<file path="src/rtl/reg_file_sb_if.sv">
// Register-file bus: read ports, writeback port and issue/scoreboard handshake.
interface reg_file_sb_if #(
  parameter int unsigned REG_WORD_WIDTH = 32,
  parameter int unsigned REG_ADDR_WIDTH = 5,
  parameter int unsigned NUM_READ_PORTS = 2
);
  localparam int unsigned W  = REG_WORD_WIDTH;
  localparam int unsigned AW = REG_ADDR_WIDTH;
  localparam int unsigned NR = NUM_READ_PORTS;

  logic [NR*AW-1:0] read_reg_i;
  logic [NR*W-1:0]  read_data_o;
  logic [NR-1:0]    read_busy_o;
  logic             write_en_i;
  logic [AW-1:0]    write_reg_i;
  logic [W-1:0]     write_data_i;
  logic             issue_en_i;
  logic [AW-1:0]    issue_reg_i;
  logic             issue_ready_o;
  logic [AW:0]      busy_count_o;

  modport master (
    output read_reg_i, write_en_i, write_reg_i, write_data_i, issue_en_i, issue_reg_i,
    input  read_data_o, read_busy_o, issue_ready_o, busy_count_o
  );

  modport slave (
    input  read_reg_i, write_en_i, write_reg_i, write_data_i, issue_en_i, issue_reg_i,
    output read_data_o, read_busy_o, issue_ready_o, busy_count_o
  );
endinterface

</file>
<file path="src/rtl/reg_file_sb.sv">
// Multi-port register file (r0 = 0) with optional write bypass and a per-register
// busy scoreboard that gates instruction issue on outstanding destinations.
module reg_file_sb #(
  parameter int unsigned REG_WORD_WIDTH = 32,
  parameter int unsigned REG_ADDR_WIDTH = 5,
  parameter int unsigned NUM_READ_PORTS = 2,
  parameter int unsigned BYPASS_EN      = 1
) (
  input logic          clk,
  input logic          rst_n,
  reg_file_sb_if.slave bus
);
  localparam int unsigned W     = REG_WORD_WIDTH;
  localparam int unsigned AW    = REG_ADDR_WIDTH;
  localparam int unsigned NR    = NUM_READ_PORTS;
  localparam int unsigned NREGS = 1 << AW;
  localparam int unsigned CW    = AW + 1;
  localparam logic        BYP   = (BYPASS_EN != 0);

  logic [W-1:0]     regs_q [NREGS];
  logic [W-1:0]     regs_d [NREGS];
  logic [NREGS-1:0] busy_q, busy_d;
  logic [CW-1:0]    busy_count_q, busy_count_d;

  logic             wr_hit;
  logic             issue_ready;
  logic             issue_set;
  logic             cnt_inc;
  logic             cnt_dec;
  logic [NR*W-1:0]  read_data;
  logic [NR-1:0]    read_busy;
  logic [AW-1:0]    ra;

  // Writeback and issue decode; a same-cycle writeback to the issue target releases the hazard.
  always_comb begin
    wr_hit      = bus.write_en_i && (bus.write_reg_i != '0);
    issue_ready = (bus.issue_reg_i == '0) || !busy_q[bus.issue_reg_i] ||
                  (bus.write_en_i && (bus.write_reg_i == bus.issue_reg_i));
    issue_set   = bus.issue_en_i && issue_ready && (bus.issue_reg_i != '0);
  end

  // Next state: write clears busy, accepted issue sets it afterwards so issue wins on a collision.
  always_comb begin
    regs_d = regs_q;
    busy_d = busy_q;
    if (wr_hit) begin
      regs_d[bus.write_reg_i] = bus.write_data_i;
      busy_d[bus.write_reg_i] = 1'b0;
    end
    if (issue_set) begin
      busy_d[bus.issue_reg_i] = 1'b1;
    end
    cnt_inc      = issue_set && !busy_q[bus.issue_reg_i];
    cnt_dec      = wr_hit && busy_q[bus.write_reg_i] &&
                   !(issue_set && (bus.issue_reg_i == bus.write_reg_i));
    busy_count_d = busy_count_q + CW'(cnt_inc) - CW'(cnt_dec);
  end

  always_ff @(posedge clk or negedge rst_n) begin
    if (!rst_n) begin
      regs_q       <= '{default: '0};
      busy_q       <= '0;
      busy_count_q <= '0;
    end else begin
      regs_q       <= regs_d;
      busy_q       <= busy_d;
      busy_count_q <= busy_count_d;
    end
  end

  // Combinational read ports with optional forwarding of the in-flight writeback.
  always_comb begin
    read_data = '0;
    read_busy = '0;
    ra        = '0;
    for (int unsigned k = 0; k < NR; k++) begin
      ra = bus.read_reg_i[k*AW +: AW];
      if (ra != '0) begin
        if (BYP && bus.write_en_i && (bus.write_reg_i == ra)) begin
          read_data[k*W +: W] = bus.write_data_i;
        end else begin
          read_data[k*W +: W] = regs_q[ra];
          read_busy[k]        = busy_q[ra];
        end
      end
    end
  end

  assign bus.read_data_o   = read_data;
  assign bus.read_busy_o   = read_busy;
  assign bus.issue_ready_o = issue_ready;
  assign bus.busy_count_o  = busy_count_q;
endmodule

</file>
<file path="src/flat_wrapper.sv">
// flat-port wrapper written by rule: the top's interface ports become plain ports
module reg_file_sb_flat 
#(
  parameter int unsigned REG_WORD_WIDTH = 32,
  parameter int unsigned REG_ADDR_WIDTH = 5,
  parameter int unsigned NUM_READ_PORTS = 2,
  parameter int unsigned BYPASS_EN      = 1
)
  (clk, rst_n, bus_read_reg_i, bus_write_en_i, bus_write_reg_i, bus_write_data_i, bus_issue_en_i, bus_issue_reg_i, bus_read_data_o, bus_read_busy_o, bus_issue_ready_o, bus_busy_count_o);
  reg_file_sb_if #(.REG_WORD_WIDTH(REG_WORD_WIDTH), .REG_ADDR_WIDTH(REG_ADDR_WIDTH), .NUM_READ_PORTS(NUM_READ_PORTS)) bus_i ();
  input logic clk;
  input logic rst_n;
  input wire logic [$bits(bus_i.read_reg_i)-1:0] bus_read_reg_i;
  input wire logic [$bits(bus_i.write_en_i)-1:0] bus_write_en_i;
  input wire logic [$bits(bus_i.write_reg_i)-1:0] bus_write_reg_i;
  input wire logic [$bits(bus_i.write_data_i)-1:0] bus_write_data_i;
  input wire logic [$bits(bus_i.issue_en_i)-1:0] bus_issue_en_i;
  input wire logic [$bits(bus_i.issue_reg_i)-1:0] bus_issue_reg_i;
  output wire logic [$bits(bus_i.read_data_o)-1:0] bus_read_data_o;
  output wire logic [$bits(bus_i.read_busy_o)-1:0] bus_read_busy_o;
  output wire logic [$bits(bus_i.issue_ready_o)-1:0] bus_issue_ready_o;
  output wire logic [$bits(bus_i.busy_count_o)-1:0] bus_busy_count_o;
  assign bus_i.read_reg_i = bus_read_reg_i;
  assign bus_i.write_en_i = bus_write_en_i;
  assign bus_i.write_reg_i = bus_write_reg_i;
  assign bus_i.write_data_i = bus_write_data_i;
  assign bus_i.issue_en_i = bus_issue_en_i;
  assign bus_i.issue_reg_i = bus_issue_reg_i;
  assign bus_read_data_o = bus_i.read_data_o;
  assign bus_read_busy_o = bus_i.read_busy_o;
  assign bus_issue_ready_o = bus_i.issue_ready_o;
  assign bus_busy_count_o = bus_i.busy_count_o;
  reg_file_sb #(.REG_WORD_WIDTH(REG_WORD_WIDTH), .REG_ADDR_WIDTH(REG_ADDR_WIDTH), .NUM_READ_PORTS(NUM_READ_PORTS), .BYPASS_EN(BYPASS_EN)) u_core (.clk(clk), .rst_n(rst_n), .bus(bus_i));
endmodule
</file>
<file path="config.mk">
export PLATFORM = ihp-sg13g2
export DESIGN_NAME = reg_file_sb_flat
export DESIGN_NICKNAME = d
export VERILOG_FILES = /design/src/rtl/reg_file_sb_if.sv /design/src/rtl/reg_file_sb.sv /design/src/flat_wrapper.sv
export SDC_FILE = /design/constraint.sdc
export NUM_CORES = 2
export LEC_CHECK = 0
export BUFFER_PORTS_ARGS = -buffer_cell sg13g2_buf_2
export CAP_MARGIN = 10
export CORE_MARGIN = 18
export CORE_UTILIZATION = 45
export CTS_BUF_LIST = sg13g2_buf_4 sg13g2_buf_8
export DETAILED_ROUTE_END_ITERATION = 8
export PLACE_DENSITY_LB_ADDON = 0.2
export SLEW_MARGIN = 20
export SYNTH_ARGS = -nofsm -noshare
export SYNTH_HDL_FRONTEND = slang
export SYNTH_SLANG_ARGS = --single-unit
</file>
<file path="constraint.sdc">
create_clock -name clk -period 4.3 [get_ports clk]
set_clock_uncertainty 0.1 [all_clocks]
set_input_delay 0.86 -clock clk [delete_from_list [all_inputs] [get_ports clk]]
set_output_delay 0.86 -clock clk [all_outputs]
set_load 0.02 [all_outputs]
</file>
==> results.cfg <==
[power]
switching_share_pct = 19.5
cell_internal_power_w = 0.0208
seq_power_share_pct = 63.4
irDropWorstVdd_mv = 5.35
power_per_standard_cell_area_nw_per_um2 = 234
p_comb_share_pct = 14.7
cellLeakagePower_nw = 8130
p_sw_w = 0.00503
clock_power_share_pct = 21.9

[timing]
finalWorstPathRequiredPeriod_ns = 4.03
min_period_over_period_pct = 93.8
number_of_max_fanout_violations_in_the_final_report = 1
rsz_0062_raised_after_global_routing = false
fin_ws_ns = 0.267
setup_violations = 0
timing_max_transition_violations_final = 0
fin_worst_hold_slack_ns = 0.178
max_freq_mhz = 248
tightest_slew_ns = 0.990
hold_violations_final = 0
setup_tns_ns = 0
relative_slew_margins_pct = 60.5

[global_route]
first_global_vias = 40400
antenna_violations_before_repair = 2
grt_util_all_layers_pct = 12.3
grt_start_max_net_pins = 17
grt_first_pass_wirelength_um = 364000
grt-ovfl-total = 0

[critical_path]
timing_worst_setup_path_type = input port to output port
r2r_setup_slack_ns = 2.19
rr_worst_depth = 7
arrival_time_reported_for_the_critical_path_endpoint_ns = 3.07
critPathLaunch = bus_read_reg_i[2]
worst_r2r_startpoint = u_core.busy_q[29]
rr_endpoint = u_core.busy_q[5]
timing.critical_path.from_type = input port
crit_path_end_kind = output port
endpoint = bus_read_data_o[11]
worst-path-max-fanout = 8
cp.required_ns = 3.34

[die]
floorplan.die.width_um = 516
floorplan.die_area_um2 = 266000
fp.dieH_um = 516
well_tap_count = 0
initial_core_utilization_pct = 45.4
fp.coreArea_um2 = 228000
ioPinCount = 129
placementRows = 126

[routing]
initialDrtViolationCount = 2552
detailroute.wirelength.metal3_um = 128000
number_of_vias_after_detailed_routing = 37800
wire_per_inst_um = 54.8
drcViolationCount = 0
via_per_inst = 8.02
routed_wirelength_um = 258000
postRouteAntennaNets = 0
metal2_length_um = 123000
drtPass1Iterations = 5
detailroute.wirelength.metal4_um = 6830

[clocking]
cts.hold.buffers_added = 0
clkSlewWorstSetupHoldPaths_ns = 0.03
tritoncts_clock_tree = done
cts_made_buffers = 178
htree_levels = 5
post_cts.resized_instances = 0
clock_path_buffers = 4
clkLatencyLatePin_ns = 0.46
cts-root-buf = sg13g2_buf_8
post-cts-setup-buffer-count = 0
clkSinkCount = 1029

[synth]
yosys_warnings = 1
postSynthCellCount = 4093
synth-main-ff-cell = sg13g2_dfrbpq_1
yosysSeqAreaShare_pct = 48.6
syn-mean-instance-area_um2 = 25.3
yosysUniqueCellTypes = 37
netlist_area_um2 = 104000
synth_nets = 4149
synth_seq_cells = 1029

[final_layout]
flow.area_growth_from_synthesis_pct = 6.62
diodes = 0
drive_gt1_share_pct = 9.47
multi_input_area_um2 = 47400
fin_cells = 4709
final.fill_count = 12200
seq_area_um2 = 50400
nets = 4764

[job]
max-cap-violations = 0

[outcome]
run_status = finished, violations left
violations = max-fanout violations

[worst_hold_path]
hold_path.class = flip-flop to flip-flop

[placed_design]
hpwlAfterDp_um = 195000
io_buffers = 128
gp_congestion = 0.503
place_inst = 4528
setup_slack_after_placement_ns = 0.332
-- cell type report --
| class | instances | area share (%) |
|---|---|---|
| clock inverter | 2 | 0.0115 |
| multi-input combinational | 2432 | 42.9 |
| sequential | 1029 | 45.6 |
| timing repair buffer | 990 | 7.24 |
| inverter | 77 | 0.386 |
| clock buffer | 179 | 3.82 |
-- metrics by stage --
stage	total power (W)	util (%)	cell area, um^2
2_1_floorplan	0.0191	-	104000
3_3_place_gp	0.0202	46.5	106000
3_5_place_dp	0.0202	46.5	106000
4_1_cts	0.0258	48.4	110000
5_1_grt	0.0266	48.4	110000
6_report	0.0258	48.4	110000
-- routing by layer --
layer	global-route usage (%)	part of all wire, %
Metal5	0.0393	0.15
Metal4	0.180	2.6
Metal3	22.1	50
Metal2	27.2	48
-- power by group through the flow --
stage               sequential (W)  clock, W  combinational, W
finish                      0.0164   0.00564           0.00380
global route                0.0165   0.00597           0.00407
CTS                         0.0164   0.00562           0.00378
detailed placement          0.0165         0           0.00376
global placement            0.0165         0           0.00373
floorplan                   0.0161         0           0.00297
-- cell usage after synthesis (7+ instances only) --
cell type	n	area, um^2
sg13g2_buf_1	259	1880
sg13g2_nor2_1	19	138
sg13g2_mux2_1	1343	24400
sg13g2_nor3_1	85	771
sg13g2_inv_1	75	408
sg13g2_xnor2_1	16	232
sg13g2_buf_4	90	1310
sg13g2_nand4_1	11	120
sg13g2_nand3_1	17	154
sg13g2_and2_1	7	63.5
sg13g2_a221oi_1	202	2930
sg13g2_buf_8	9	212
sg13g2_nor2b_1	9	81.6
sg13g2_buf_2	192	1740
sg13g2_dfrbpq_1	1029	50400
sg13g2_nand2_1	97	704
sg13g2_mux4_1	403	15400
sg13g2_o21ai_1	43	390
sg13g2_a22oi_1	69	749
sg13g2_a21o_1	64	813
sg13g2_nand2b_1	17	154
-- kinds of logic after synthesis --
logic type | synth area share (%)
buffers and inverters | 5.59
and+or+nand+nor | 2.34
DFF | 48.6
AOI/OAI and AO/OA | 4.78
muxes | 38.3
xor gates and xnor gates | 0.308
-- worst max-delay path: stages --
cell,delay [ns]
sg13g2_buf_2,0.16
sg13g2_buf_1,0.28
sg13g2_nor2b_1,0.25
sg13g2_buf_2,0.24
sg13g2_buf_1,0.28
sg13g2_buf_1,0.33
sg13g2_a221oi_1,0.23
sg13g2_nor3_1,0.20
sg13g2_a21o_1,0.12
sg13g2_buf_2,0.10
-- layout by cell type (no fill, tap or decap), drive strengths merged --
| master | Yosys | routed |
|---|---|---|
| a22oi | 69 | 69 |
| nor4 | 1 | 1 |
| inv | 77 | 79 |
| dfrbpq | 1029 | 1029 |
| nand2 | 97 | 97 |
| nand3 | 17 | 17 |
| nor2 | 20 | 20 |
| or2 | 3 | 3 |
| nand2b | 17 | 17 |
| and3 | 2 | 2 |
| o21ai | 43 | 43 |
| or3 | 3 | 3 |
| buf | 555 | 1169 |
| a221oi | 202 | 202 |
| nand4 | 11 | 11 |
| nor3 | 87 | 87 |
| and2 | 7 | 7 |
| mux4 | 403 | 403 |
| or4 | 1 | 1 |
| a21o | 65 | 65 |
| a21oi | 5 | 5 |
| xnor2 | 16 | 16 |
| nand3b | 5 | 5 |
| nor2b | 9 | 9 |
| xor2 | 6 | 6 |
| mux2 | 1343 | 1343 |
-- sequential cells by signal, indices dropped and copies added, names as in the netlist --
signal / cells
u_core.bus.busy_count_o: 6
u_core.busy_q: 31
u_core.regs_q: 992
-- worst min path at each step --
| stage | start | end | slack (ns) | depth (start not counted) |
|---|---|---|---|---|
| global placement | u_core.bus.busy_count_o[5] | u_core.bus.busy_count_o[5] | 0.17 | 1 |
| floorplan | u_core.regs_q[191] | u_core.regs_q[191] | 0.21 | 1 |
| detailed placement | u_core.bus.busy_count_o[5] | u_core.bus.busy_count_o[5] | 0.17 | 1 |
| global route | u_core.bus.busy_count_o[5] | u_core.bus.busy_count_o[5] | 0.20 | 1 |
| finish | u_core.bus.busy_count_o[5] | u_core.bus.busy_count_o[5] | 0.18 | 1 |
| CTS | u_core.bus.busy_count_o[5] | u_core.bus.busy_count_o[5] | 0.18 | 1 |
(Power assumes the default switching activity.)
